File: src/rtl/led_cmd_pkg.sv
// Shared encodings for the UART-driven LED command sequencer.
// Opcodes, response bytes, modes and LED reload values.
package led_cmd_pkg;

  localparam logic [7:0] OP_MODE  = 8'h4D;
  localparam logic [7:0] OP_SPEED = 8'h53;
  localparam logic [7:0] OP_PAT   = 8'h50;

  localparam logic [7:0] RSP_OK  = 8'h4B;
  localparam logic [7:0] RSP_ERR = 8'h45;
  localparam logic [7:0] RSP_TO  = 8'h54;

  localparam logic [7:0] MODE_MAX = 8'd4;

  typedef enum logic [2:0] {
    MODE_OFF    = 3'd0,
    MODE_FLOW_L = 3'd1,
    MODE_FLOW_R = 3'd2,
    MODE_BLINK  = 3'd3,
    MODE_STATIC = 3'd4
  } mode_e;

  typedef enum logic {
    ST_IDLE,
    ST_WAIT_ARG
  } state_e;

  localparam logic [3:0] LED_OFF    = 4'b0000;
  localparam logic [3:0] LED_FLOW_L = 4'b1000;
  localparam logic [3:0] LED_FLOW_R = 4'b0001;
  localparam logic [3:0] PAT_RST    = 4'b1000;

  function automatic logic [3:0] mode_reload(
    input mode_e      m,
    input logic [3:0] pat
  );
    case (m)
      MODE_FLOW_L: return LED_FLOW_L;
      MODE_FLOW_R: return LED_FLOW_R;
      MODE_BLINK:  return pat;
      MODE_STATIC: return pat;
      default:     return LED_OFF;
    endcase
  endfunction

endpackage

File: src/rtl/led_cmd_sequencer_tick_gen.sv
// Base tick counter plus speed divider; step fires every
// (speed+1) base ticks, one cycle wide.
module tick_gen #(
  parameter logic [24:0] BASE_CNT = 25'd1_999_999
) (
  input  logic       i_clk,
  input  logic       i_rst_n,
  input  logic [3:0] i_speed,
  input  logic       i_div_clr,
  output logic       o_step
);

  logic [24:0] r_base_cnt;
  logic        r_base_tick;
  logic [3:0]  r_div;
  logic        r_step;

  always_ff @(posedge i_clk or negedge i_rst_n) begin
    if (!i_rst_n) begin
      r_base_cnt  <= '0;
      r_base_tick <= 1'b0;
      r_div       <= '0;
      r_step      <= 1'b0;
    end else begin
      if (r_base_cnt == BASE_CNT) begin
        r_base_cnt  <= '0;
        r_base_tick <= 1'b1;
      end else begin
        r_base_cnt  <= r_base_cnt + 25'd1;
        r_base_tick <= 1'b0;
      end
      // A speed change restarts the step period from scratch
      if (i_div_clr) begin
        r_div  <= '0;
        r_step <= 1'b0;
      end else if (r_base_tick) begin
        if (r_div == i_speed) begin
          r_div  <= '0;
          r_step <= 1'b1;
        end else begin
          r_div  <= r_div + 4'd1;
          r_step <= 1'b0;
        end
      end else begin
        r_step <= 1'b0;
      end
    end
  end

  assign o_step = r_step;

endmodule

File: src/rtl/led_cmd_sequencer.sv
// Parses 2-byte UART command frames, sequences the 4 LEDs
// and returns a 1-byte ack/nak through the tx handshake.
module led_cmd_sequencer
  import led_cmd_pkg::*;
#(
  parameter logic [24:0] BASE_CNT    = 25'd1_999_999,
  parameter logic [24:0] ARG_TIMEOUT = 25'd24_999_999
) (
  input  logic       sys_clk,
  input  logic       rst_n,
  input  logic [7:0] rx_data,
  input  logic       rx_valid,
  input  logic       tx_busy,
  output logic [7:0] tx_data,
  output logic       tx_req,
  output logic [3:0] led
);

  state_e      r_state;
  logic [7:0]  r_opcode;
  logic [24:0] r_to_cnt;
  mode_e       r_mode;
  logic [3:0]  r_speed;
  logic [3:0]  r_pattern;
  logic [3:0]  r_led;
  logic        r_pend;
  logic [7:0]  r_pend_data;
  logic        r_tx_req;
  logic [7:0]  r_tx_data;

  logic       w_step;
  logic       w_exec;
  logic       w_hi_zero;
  logic       w_set_mode;
  logic       w_set_speed;
  logic       w_set_pat;
  logic       w_timeout;
  logic       w_rsp_vld;
  logic       w_launch;
  logic [7:0] w_rsp;
  logic [3:0] w_led_step;

  assign w_exec      = (r_state == ST_WAIT_ARG) && rx_valid;
  assign w_hi_zero   = (rx_data[7:4] == 4'd0);
  assign w_set_mode  = w_exec && (r_opcode == OP_MODE)
                     && (rx_data <= MODE_MAX);
  assign w_set_speed = w_exec && (r_opcode == OP_SPEED) && w_hi_zero;
  assign w_set_pat   = w_exec && (r_opcode == OP_PAT) && w_hi_zero;
  assign w_timeout   = (r_state == ST_WAIT_ARG) && !rx_valid
                     && (r_to_cnt == ARG_TIMEOUT);
  assign w_rsp_vld   = w_exec || w_timeout;
  assign w_launch    = r_pend && !tx_busy;

  always_comb begin
    w_rsp = RSP_ERR;
    unique case (1'b1)
      w_timeout:                         w_rsp = RSP_TO;
      w_set_mode, w_set_speed, w_set_pat: w_rsp = RSP_OK;
      default:                           w_rsp = RSP_ERR;
    endcase
  end

  always_comb begin
    w_led_step = r_led;
    case (r_mode)
      MODE_FLOW_L: w_led_step = {r_led[2:0], r_led[3]};
      MODE_FLOW_R: w_led_step = {r_led[0], r_led[3:1]};
      MODE_BLINK:  w_led_step = r_led ^ r_pattern;
      default:     w_led_step = r_led;
    endcase
  end

  tick_gen #(
    .BASE_CNT (BASE_CNT)
  ) u_tick (
    .i_clk     (sys_clk),
    .i_rst_n   (rst_n),
    .i_speed   (r_speed),
    .i_div_clr (w_set_speed),
    .o_step    (w_step)
  );

  always_ff @(posedge sys_clk or negedge rst_n) begin
    if (!rst_n) begin
      r_state     <= ST_IDLE;
      r_opcode    <= '0;
      r_to_cnt    <= '0;
      r_mode      <= MODE_OFF;
      r_speed     <= '0;
      r_pattern   <= PAT_RST;
      r_led       <= LED_OFF;
      r_pend      <= 1'b0;
      r_pend_data <= '0;
      r_tx_req    <= 1'b0;
      r_tx_data   <= '0;
    end else begin
      r_tx_req <= 1'b0;
      if (w_launch) begin
        r_tx_req  <= 1'b1;
        r_tx_data <= r_pend_data;
        r_pend    <= 1'b0;
      end
      // Single slot: a newer response replaces an unsent one
      if (w_rsp_vld) begin
        r_pend      <= 1'b1;
        r_pend_data <= w_rsp;
      end

      case (r_state)
        ST_IDLE: begin
          r_to_cnt <= '0;
          if (rx_valid) begin
            r_opcode <= rx_data;
            r_state  <= ST_WAIT_ARG;
          end
        end
        ST_WAIT_ARG: begin
          if (rx_valid || w_timeout) begin
            r_state  <= ST_IDLE;
            r_to_cnt <= '0;
          end else begin
            r_to_cnt <= r_to_cnt + 25'd1;
          end
        end
        default: r_state <= ST_IDLE;
      endcase

      if (w_set_speed) r_speed   <= rx_data[3:0];
      if (w_set_pat)   r_pattern <= rx_data[3:0];

      // Reload beats a coincident step
      if (w_set_mode) begin
        r_mode <= mode_e'(rx_data[2:0]);
        r_led  <= mode_reload(mode_e'(rx_data[2:0]), r_pattern);
      end else if (r_mode == MODE_STATIC) begin
        r_led <= r_pattern;
      end else if (w_step) begin
        r_led <= w_led_step;
      end
    end
  end

  assign tx_req  = r_tx_req;
  assign tx_data = r_tx_data;
  assign led     = r_led;

endmodule

File: config.mk
export PLATFORM = ihp-sg13g2
export DESIGN_NAME = led_cmd_sequencer
export DESIGN_NICKNAME = d
export VERILOG_FILES = /design/src/rtl/led_cmd_pkg.sv /design/src/rtl/led_cmd_sequencer_tick_gen.sv /design/src/rtl/led_cmd_sequencer.sv
export SDC_FILE = /design/constraint.sdc
export NUM_CORES = 1
export LEC_CHECK = 0
export BUFFER_PORTS_ARGS = -buffer_cell sg13g2_buf_4
export CAP_MARGIN = 10
export CORE_UTILIZATION = 54
export DETAILED_ROUTE_END_ITERATION = 12
export PLACE_DENSITY = 0.77
export SKIP_LAST_GASP = 1
export SYNTH_ARGS = -nofsm -noshare
export SYNTH_HDL_FRONTEND = slang
export SYNTH_HIERARCHICAL = 1
export SYNTH_SLANG_ARGS = --single-unit
File: constraint.sdc
create_clock -name sys_clk -period 1.35 [get_ports sys_clk]
set_clock_uncertainty 0.2 [all_clocks]
set_input_delay 0.3375 -clock sys_clk [delete_from_list [all_inputs] [get_ports sys_clk]]
set_output_delay 0.3375 -clock sys_clk [all_outputs]
set_load 0.005 [all_outputs]
==> results of run 1 <==
final timing paths:
path	slack, ns	cells after the start	endpoint	start
max in group asynchronous	0.21	4	r_mode[2]$_DFFE_PN0P_	rst_n
worst max register to register	-0.02	9	r_to_cnt[10]$_DFF_PN0_	r_to_cnt[3]$_DFF_PN0_
worst min register to register	0.08	1	u_tick/r_base_cnt[24]$_DFF_PN0_	u_tick/r_base_cnt[24]$_DFF_PN0_
min in group asynchronous	0.40	2	u_tick/r_base_cnt[13]$_DFF_PN0_	rst_n
worst min-delay path	0.03	4	r_opcode[4]$_DFFE_PN0P_	rx_data[4]
worst max-delay path	-0.02	9	r_to_cnt[10]$_DFF_PN0_	r_to_cnt[3]$_DFF_PN0_
power groups by stage:
| stage | registers, mW | logic, mW | clock network (mW) |
|---|---|---|---|
| after global placement | 3.79 | 0.253 | 0 |
| after CTS | 3.75 | 0.270 | 1.58 |
| after floorplan | 3.79 | 0.123 | 0 |
| final | 3.76 | 0.313 | 1.55 |
| after detailed placement | 3.79 | 0.258 | 0 |
| after global routing | 3.76 | 0.341 | 1.69 |
logic make-up after synthesis:
group / after synthesis
xor+xnor: 46
buf+inv: 38
flops: 92
compound gates: 58
simple gates: 198
mux: 20
other cells: 1
layout make-up:
type                       count  share of cell area [%]
sequential                    92                   45.18
multi-input combinational    322                   35.82
timing repair buffer         119                   13.72
clock buffer                  17                   3.926
inverter                      18                  0.9815
clock inverter                 4                  0.2181
tie                            2                  0.1454
worst max-delay path, stage by stage, from the launching register on:
cell and delay [ns]:
dfrbpq_1 0.18, nand4_1 0.13, buf_4 0.12, buf_8 0.08
nor3_2 0.11, buf_8 0.12, buf_1 0.10, nand2_2 0.06
xor2_1 0.10, nor2_1 0.05
Yosys cell counts, types with 3 or more instances:
library cell,number
xor2_1,23
a21o_1,3
nor2b_1,13
nor3_2,4
mux2_1,20
nand3_1,21
xnor2_1,23
a221oi_1,3
nor4_1,4
or2_1,5
and2_1,11
inv_1,18
buf_2,6
nor3_1,9
a21oi_1,21
or3_1,8
a22oi_1,3
nand2b_1,13
o21ai_1,28
nand3b_1,4
buf_4,3
nor2_1,35
nand2_1,30
and4_1,7
buf_1,10
dfrbpq_1,92
nand4_1,22
and3_1,7
through the flow:
step / worst slack [ns] / utilization (%) / power (mW) / std cells / cell area [um^2]
finish: -0.02165 / 66.90 / 5.625 / 574 / 9983
global route: -0.1190 / 66.90 / 5.799 / 574 / 9983
CTS: -0.02450 / 65.10 / 5.604 / 569 / 9714
detailed placement: -0.1279 / 61.62 / 4.051 / 541 / 9195
global placement: -0.1232 / 61.62 / 4.041 / 541 / 9195
floorplan: 0.003967 / - / 3.908 / 454 / 8319
sequential cells by signal, summed over array words and instances, names as in the netlist:
register,cells
u_tick/r_div,4
r_mode,3
tx_data,5
r_opcode,8
r_state,1
led,4
r_pend_data,5
tx_req,1
r_pend,1
u_tick/r_base_tick,1
u_tick/o_step,1
r_pattern,4
r_speed,4
r_to_cnt,25
u_tick/r_base_cnt,25
metal layers:
| layer | vias up | global-route usage (%) |
|---|---|---|
| Metal2 | 1607 | 19.90 |
| Metal5 | - | 0 |
| Metal1 | 1884 | - |
| Metal4 | 2 | 0 |
| Metal3 | 88 | 10.07 |
repair_timing:
item | in CTS | in global routing
hold endpoints to repair | 3 | 2
pin swaps | 4 | 39
endpoints found under the setup margin | 28 | 49
setup buffers | 4 | 5
resized for setup | 2 | 40
hold buffers | 3 | 1
==> run_results.csv, run 1 <==
group,metric,value,unit
power,internal_power,4.794,mW
cells_and_area,syn_to_final_growth,20.37,%
cells_and_area,nFillCells,694,
global_routing,antenna_found_initial,0,
setup_path,cp_data_required_time,1.37,ns
floorplan,pin_count,25,
power,switching_share,14.76,%
timing,tightestPinTransition,0.2715,ns
clocking,cts_tree,"done",
drt,metal4WireLength,482,um
synthesis,synth.cell_area,8294,um^2
place,dp_hpwl,9.631,mm
global_routing,grt_max_degree,17,
synthesis,synth.area.top_cells,"dfrbpq_1 54%, mux2_1 4.4%, xnor2_1 4.0%",
synthesis,synth_top_flop_cell,"dfrbpq_1",
drt,wire_per_inst,22.69,um
synthesis,postSynthCellCount,453,
timing,hold_viol_final,0,
setup_path,arrival,1.39,ns
setup_path,cp_max_fo,7,
cells_and_area,final_common_cell,"dfrbpq_1",
clocking,path_clk_slew,0.04,ns
drt,dr.pass1.iters,4,
hold_path,holdCritPathClass,"in2reg",
drt,routed_wl,13.02,mm
synthesis,avgSynthCellArea,18.31,um^2
cells_and_area,diodes,0,
drt,drtAntennaViolNets,0,
timing,setup_slack,-0.02165,ns
power,power_density,563.5,nW/um^2
synthesis,yosys.area.top_type,"dfrbpq_1",
floorplan,core_area,14920,um^2
floorplan,die_area,25260,um^2
job,drv_cap,0,
timing,slew_headroom,89.17,%
floorplan,die_y,158.9,um
synthesis,synth_seq_area_share,54.34,%
timing,drv_fanout,1,
drt,top_layer_used,"Metal5",
clocking,clk_path_buf_depth,2,
synthesis,synth_comb_area_leader,"simple AND/OR/NAND/NOR gates",
timing,fin_tns_setup,-0.08227,ns
drt,wl_metal3,5.030,mm
timing,max_freq,729.0,MHz
floorplan,fp.dieW,158.9,um
place,port_buffers,22,
drt,drtIter0Drc,270,
cells_and_area,multiInputGateArea,3576,um^2
drt,via_per_inst,6.239,
floorplan,std_cell_rows,32,
cells_and_area,regArea,4511,um^2
outcome,outcome,"complete, but fails checks",
floorplan,nWellTaps,0,
synthesis,yosys.area_share.simple,22.88,%
setup_path,cp-start-kind,"flop",
synthesis,synth_xor_area_share,8.051,%
clocking,cts_sinks,92,
synthesis,yosys.area.top_type_share,54.34,%
timing,finalSetupViolCount,7,
cells_and_area,nNetsFinal,584,
timing,holdWs,0.03218,ns
clocking,htreeDepth,4,
timing,rsz0062_at_grt,"true",
synthesis,yosysWarningCount,4,
floorplan,start_util,55.58,%
power,leakage,379.6,nW
power,pwr-share-seq,66.8,%
global_routing,grt_overflow,0,
drt,drc,0,
setup_path,worstSetupEndpointType,"flop",
power,p_sw,0.8304,mW
global_routing,grtUsageTotal,7.188,%
setup_path,path_class,"reg2reg",
drt,metal2_length,7.489,mm
power,combPwrFrac,5.6,%
timing,period_share,101.6,%
clocking,cts-root-buf,"buf_4",
cells_and_area,final_cell_mix,"90 x dfrbpq_1, 62 x buf_1, 32 x buf_8",
cells_and_area,drive_gt1_share,18.12,%
synthesis,synthMuxAreaShare,4.375,%
synthesis,ys_types,33,
clocking,clock_latency,0.33,ns
synthesis,synth-compound-area-share,6.737,%
drt,vias,3581,
timing,slew_violations,0,
synthesis,synth-seq-cells,92,
power,power_frac_clock,27.6,%
clocking,cts_made_buffers,17,
place,place.gp.congestion,0.4665,
global_routing,grt_pass1_vias,3579,
timing,layout_min_cycle_time,1.372,ns
global_routing,grt_pass1_wl,21.71,mm
outcome,violations,"fanout limit, setup timing",
power,ir_drop,10160,uV
Power figures use the tool's default switching activity.
==> inputs of run 2 (changes only) <==
--- a/config.mk
+++ b/config.mk
@@ -7,10 +7,12 @@
 export LEC_CHECK = 0
 export BUFFER_PORTS_ARGS = -buffer_cell sg13g2_buf_4
 export CAP_MARGIN = 10
+export CORE_MARGIN = 20
 export CORE_UTILIZATION = 54
 export DETAILED_ROUTE_END_ITERATION = 12
 export PLACE_DENSITY = 0.77
 export SKIP_LAST_GASP = 1
+export SLEW_MARGIN = 10
 export SYNTH_ARGS = -nofsm -noshare
 export SYNTH_HDL_FRONTEND = slang
 export SYNTH_HIERARCHICAL = 1
==> run 2 against run 1 <==
Against the previous run:
- the run ends with fanout limit unresolved
- cell count is 0.35% higher
- via count is 1.1% lower
- first-iteration DRC count is 8.5% lower
- critical path type unchanged
- critical endpoint is now r_to_cnt[22]$_DFF_PN0_
- largest cell class unchanged
- largest power group unchanged
==> run_results.csv, run 2 (synthesis gave the netlist of run 1 again) <==
group,metric,value,unit
timing,finalSetupViolCount,0,
setup_path,reg2reg_slack,0.004,ns
drt,wire_per_inst,22.40,um
global_routing,antenna_found_initial,0,
hold_path,holdCritPathClass,"in2reg",
timing,slew_headroom,89.19,%
timing,holdWs,0.05454,ns
drt,via_per_inst,6.148,
cells_and_area,nFillCells,687,
clocking,clock_latency,0.34,ns
setup_path,crit_chain,"nand4_1 > buf_4 > buf_8 > nor3_2 > buf_8 > nand4_1 > xor2_1 > nor2_1",
setup_path,path_class,"reg2reg",
clocking,clk_path_buf_depth,2,
global_routing,grt_max_degree,17,
floorplan,fp.dieW,163.9,um
global_routing,grtUsageTotal,6.782,%
outcome,violations,"fanout limit",
setup_path,cp_data_required_time,1.36,ns
cells_and_area,diodes,0,
floorplan,nWellTaps,0,
drt,drtAntennaViolNets,0,
drt,drtIter0Drc,247,
timing,tightestPinTransition,0.2710,ns
timing,hold_viol_final,0,
cells_and_area,nNetsFinal,586,
drt,drc,0,
cells_and_area,final_cell_mix,"90 x dfrbpq_1, 65 x buf_1, 29 x buf_4",
clocking,htreeDepth,4,
floorplan,std_cell_rows,32,
place,placedCellCount,543,
power,power_density,565.0,nW/um^2
job,drv_cap,0,
timing,period_share,99.70,%
clocking,path_clk_slew,0.03,ns
timing,max_freq,743.0,MHz
setup_path,cp_slowest_cell,"dfrbpq_1",
timing,drv_fanout,1,
cells_and_area,drive_gt1_share,17.19,%
setup_path,cp_max_fo,7,
power,leakage,383.5,nW
clocking,cts_sinks,92,
global_routing,grt_pass1_vias,3534,
global_routing,grt_overflow,0,
setup_path,cp-endpoint,"r_to_cnt[22]$_DFF_PN0_",
clocking,cts_made_buffers,17,
setup_path,cp-start-kind,"flop",
floorplan,die_y,163.9,um
cells_and_area,syn_to_final_growth,19.38,%
setup_path,arrival,1.36,ns
cells_and_area,final_common_cell,"dfrbpq_1",
cells_and_area,top_regs,"r_to_cnt (25), u_tick/r_base_cnt (25), r_opcode (8)",
floorplan,core_area,14920,um^2
setup_path,rr_startpoint,"r_to_cnt[3]$_DFF_PN0_",
outcome,outcome,"complete, but fails checks",
clocking,cts-root-buf,"buf_4",
floorplan,start_util,55.58,%
setup_path,ff2ff_path_depth,8,
setup_path,slowest_delay,0.18,ns
timing,slew_violations,0,
place,place.gp.congestion,0.4591,
floorplan,pin_count,25,
drt,routed_wl,12.90,mm
drt,dr.pass1.iters,4,
setup_path,startpoint,"r_to_cnt[3]$_DFF_PN0_",
cells_and_area,instances_no_fill,576,
setup_path,r2r_end,"r_to_cnt[22]$_DFF_PN0_",
timing,layout_min_cycle_time,1.346,ns
place,port_buffers,22,
setup_path,worstSetupEndpointType,"flop",
floorplan,die_area,26870,um^2
timing,rsz0062_at_grt,"true",
power,ir_drop,9516,uV
place,dp_hpwl,9.730,mm
drt,vias,3541,
clocking,cts_tree,"done",
global_routing,grt_pass1_wl,21.23,mm
run 2: cell types whose count changed in the layout (fill, tap and decap cells not counted), sizes merged:
cell	change
buf	+2
run 2: layout make-up:
type,instances,area [um^2],area share (%)
Clock buffer,17,391.9,3.958
Timing Repair Buffer,121,1306,13.19
Sequential cell,92,4511,45.56
Clock inverter,4,21.77,0.2199
Tie cell,2,14.52,0.1466
Multi-Input combinational cell,322,3558,35.94
Inverter,18,97.98,0.9896
run 2: worst min-delay path by stage:
stage,startpoint,endpoint,cells past startpoint
after detailed placement,u_tick/r_base_cnt[24]$_DFF_PN0_,u_tick/r_base_cnt[24]$_DFF_PN0_,1
after global routing,rx_data[4],r_opcode[4]$_DFFE_PN0P_,4
after CTS,rx_data[4],r_opcode[4]$_DFFE_PN0P_,4
after floorplan,u_tick/r_base_cnt[24]$_DFF_PN0_,u_tick/r_base_cnt[24]$_DFF_PN0_,1
final,rx_data[4],r_opcode[4]$_DFFE_PN0P_,4
after global placement,u_tick/r_base_cnt[3]$_DFF_PN0_,u_tick/r_base_cnt[3]$_DFF_PN0_,1
run 2: what timing repair did:
item / 4_1_cts / 5_1_grt
setup buffers: 2 / 6
hold endpoints to repair: 4 / 0
endpoints found under the setup margin: 14 / 38
cloned: 0 / 0
hold buffers: 4 / 0
pin swaps: 9 / 21
resized for setup: 3 / 28
run 2: worst max-delay path, delay by kind of cell, from the launching register on:
| kind | cells | cell delay, ns |
|---|---|---|
| and+or+nand+nor | 4 | 0.39 |
| buffers and inverters | 3 | 0.31 |
| DFF | 1 | 0.18 |
| xor gates and xnor gates | 1 | 0.14 |
run 2: power breakdown:
| part | switching [mW] | internal [mW] |
|---|---|---|
| registers | 0.0363 | 3.72 |
| clock network | 0.642 | 0.902 |
| logic | 0.139 | 0.154 |
run 2: through the flow:
| step | power (mW) | utilization (%) | cell area [um^2] | TNS (ns) | worst slack [ns] |
|---|---|---|---|---|---|
| 2_1_floorplan | 3.908 | - | 8319 | 0 | 0.003967 |
| 3_3_place_gp | 4.042 | 61.56 | 9186 | -1.265 | -0.07828 |
| 3_5_place_dp | 4.054 | 61.56 | 9186 | -1.834 | -0.1105 |
| 4_1_cts | 5.610 | 65.03 | 9703 | -0.01364 | -0.007399 |
| 5_1_grt | 5.754 | 66.35 | 9901 | -2.066 | -0.1061 |
| 6_report | 5.594 | 66.35 | 9901 | 0 | 0.004046 |
run 2: per-layer routing:
| metal | GRT usage [%] | wire length, um | vias to the layer above |
|---|---|---|---|
| Metal1 | - | - | 1882 |
| Metal2 | 17.75 | 7265 | 1575 |
| Metal3 | 10.27 | 5239 | 84 |
| Metal4 | 0 | 397 | 0 |
| Metal5 | 0 | 0 | - |
==> inputs of run 3 (changes only) <==
--- a/config.mk
+++ b/config.mk
@@ -11,6 +11,7 @@
 export CORE_UTILIZATION = 54
 export DETAILED_ROUTE_END_ITERATION = 12
 export PLACE_DENSITY = 0.77
+export SETUP_SLACK_MARGIN = 0.02
 export SKIP_LAST_GASP = 1
 export SLEW_MARGIN = 10
 export SYNTH_ARGS = -nofsm -noshare
==> run 3 against run 2 <==
Against the previous run:
- the flow finishes with violations (fanout limit, setup timing)
- largest cell class unchanged
- global-route usage up 0.23 points
- sequential power about the same
- sequential share of layout area about the same
- register-to-register slack worse by 0.03 ns
- total power about the same
- combinational power down 4%
- via count up 1.1%
- critical path type unchanged
- highest routed layer unchanged
- utilization down 0.061 points
==> run_results.csv, run 3 (synthesis gave the netlist of run 1 again) <==
group,metric,value,unit
outcome,outcome,"complete, but fails checks",
outcome,violations,"fanout limit, setup timing",
timing,slew_violations,0,
setup_path,cp_max_fo,7,
cells_and_area,final_cell_mix,"90 x dfrbpq_1, 71 x buf_1, 28 x o21ai_1, 28 x buf_4, 27 x nor2_1",
global_routing,grt_overflow,0,
setup_path,crit_chain,"nand4_1 > buf_4 > buf_8 > nor3_2 > buf_8 > nand4_1 > xor2_1 > nor2_1",
clocking,cts_made_buffers,17,
timing,slew_headroom,89.03,%
global_routing,grt_pass1_vias,3629,
clocking,clock_latency,0.33,ns
place,dp_hpwl,9.912,mm
drt,drtIter0Drc,195,
global_routing,grt_pass1_wl,21.95,mm
timing,fin_tns_setup,-0.07804,ns
global_routing,grt_max_degree,17,
floorplan,std_cell_rows,32,
setup_path,worstSetupEndpointType,"flop",
drt,dr.pass1.iters,4,
timing,hold_viol_final,0,
power,total_power,5.598,mW
cells_and_area,diodes,0,
cells_and_area,nNetsFinal,588,
global_routing,antenna_found_initial,0,
clocking,cts_tree,"done",
power,combPwrFrac,5.0,%
drt,drtAntennaViolNets,0,
timing,tightestPinTransition,0.2751,ns
power,switching_share,14.89,%
setup_path,cp-start-kind,"flop",
power,power_density,565.9,nW/um^2
cells_and_area,syn_to_final_growth,19.27,%
setup_path,arrival,1.38,ns
clocking,clk_path_buf_depth,2,
place,place.gp.congestion,0.4595,
setup_path,critPathBufInv,3,
power,p_sw,0.8334,mW
timing,max_freq,727.9,MHz
drt,metal2_length,7.685,mm
power,leakage,384.7,nW
setup_path,cp_data_required_time,1.36,ns
clocking,path_clk_slew,0.03,ns
drt,wl_metal3,5.214,mm
setup_path,path_class,"reg2reg",
timing,drv_fanout,1,
hold_path,holdCritPathClass,"in2async",
timing,layout_min_cycle_time,1.374,ns
drt,via_per_inst,6.194,
power,internal_power,4.764,mW
timing,finalSetupViolCount,5,
place,port_buffers,22,
drt,metal4WireLength,315,um
clocking,cts_sinks,92,
power,ir_drop,10560,uV
clocking,htreeDepth,4,
setup_path,slowest_delay,0.19,ns
power,pwr-share-seq,67.1,%
setup_path,cp_top_family,"simple AND/OR/NAND/NOR gates",
cells_and_area,drive_gt1_share,17.99,%
global_routing,grtUsageTotal,7.014,%
drt,drc,0,
drt,vias,3580,
drt,wire_per_inst,22.86,um
power,power_frac_clock,27.9,%
clocking,cts-root-buf,"buf_4",
floorplan,core_area,14920,um^2
floorplan,die_y,163.9,um
cells_and_area,top_regs,"r_to_cnt (25), u_tick/r_base_cnt (25), r_opcode (8)",
timing,setup_slack,-0.02381,ns
timing,period_share,101.8,%
setup_path,cp_slowest_cell,"dfrbpq_2",
floorplan,fp.dieW,163.9,um
floorplan,pin_count,25,
drt,routed_wl,13.22,mm
drt,top_layer_used,"Metal4",
floorplan,start_util,55.58,%
floorplan,nWellTaps,0,
timing,rsz0062_at_grt,"true",
floorplan,die_area,26870,um^2
job,drv_cap,0,
cells_and_area,final_common_cell,"dfrbpq_1",
cells_and_area,nFillCells,680,
==> run 3: cell count changes in the layout (fill, tap and decap cells not counted), moves of 2 or more <==
cell           previous run  this run
nor2_1                   24        27
nor2_2                   13        10
nand2_2                   2         4
buf_1                    65        71
nand2_1                  28        26
and4_1                    5         3
and4_2                    3         5
dlygate4sd3_1             4         1
==> run 3: path summary, 6_finish.rpt <==
path / from / end / slack, ns / cells past startpoint
setup reg to reg: r_to_cnt[2]$_DFF_PN0_ / r_to_cnt[19]$_DFF_PN0_ / -0.02 / 8
min in group sys_clk: rx_data[4] / r_opcode[4]$_DFFE_PN0P_ / 0.05 / 4
max in group asynchronous: rst_n / r_pend_data[6]$_DFFE_PN0P_ / 0.56 / 3
setup / recovery: r_to_cnt[2]$_DFF_PN0_ / r_to_cnt[19]$_DFF_PN0_ / -0.02 / 8
hold / removal: rst_n / u_tick/r_base_cnt[9]$_DFF_PN0_ / 0.03 / 1
hold reg to reg: u_tick/r_base_cnt[24]$_DFF_PN0_ / u_tick/r_base_cnt[24]$_DFF_PN0_ / 0.08 / 1
==> run 3: worst register-to-register path: stages (launching register included) <==
cell and delay (ns):
dfrbpq_2 0.19, nand4_1 0.13, buf_4 0.12, buf_8 0.08, nor3_2 0.12, buf_8 0.11
nand4_1 0.12, xor2_1 0.13, nor2_1 0.06
==> run 3: timing repair <==
action,4_1_cts,5_1_grt
setup buffers,1,6
pin swaps,17,25
hold buffers,1,0
setup endpoints to repair,32,44
endpoints found under the hold margin,1,0
gates resized for setup,9,27
==> run 3: stage by stage <==
stage          instances  hold WS [ns]  utilization (%)  worst slack [ns]  cell area (um^2)
2_1_floorplan        454       0.05552                -           0.01577              8357
6_report             578       0.03130            66.29          -0.02381              9892
4_1_cts              572       0.02593            65.26          -0.01798              9738
3_3_place_gp         549       0.06869            62.05          -0.07132              9259
3_5_place_dp         549       0.07035            62.05           -0.1181              9259
5_1_grt              578       0.01356            66.29           -0.1187              9892
==> run 3: power groups by stage <==
stage	Combinational [mW]	Clock [mW]	Sequential, mW
final	0.280	1.56	3.76
after global routing	0.304	1.69	3.76
after CTS	0.260	1.59	3.76
after detailed placement	0.255	0	3.79
after global placement	0.248	0	3.79
after floorplan	0.127	0	3.79
==> run 3: cell type report <==
| class | instances | area, um^2 | share of cell area [%] |
|---|---|---|---|
| tie cells | 2 | 14.52 | 0.1467 |
| inverters | 18 | 97.98 | 0.9905 |
| multi-input cells | 322 | 3583 | 36.23 |
| clock buffers | 17 | 391.9 | 3.962 |
| repair buffers | 123 | 1272 | 12.86 |
| clock inverters | 4 | 21.77 | 0.2201 |
| flip-flops and latches | 92 | 4511 | 45.60 |
==> run 3: per-layer routing <==
layer	GRT usage, %	vias up
Metal1	-	1887
Metal2	19.00	1618
Metal3	10.12	75
Metal4	0	0
Metal5	0	-
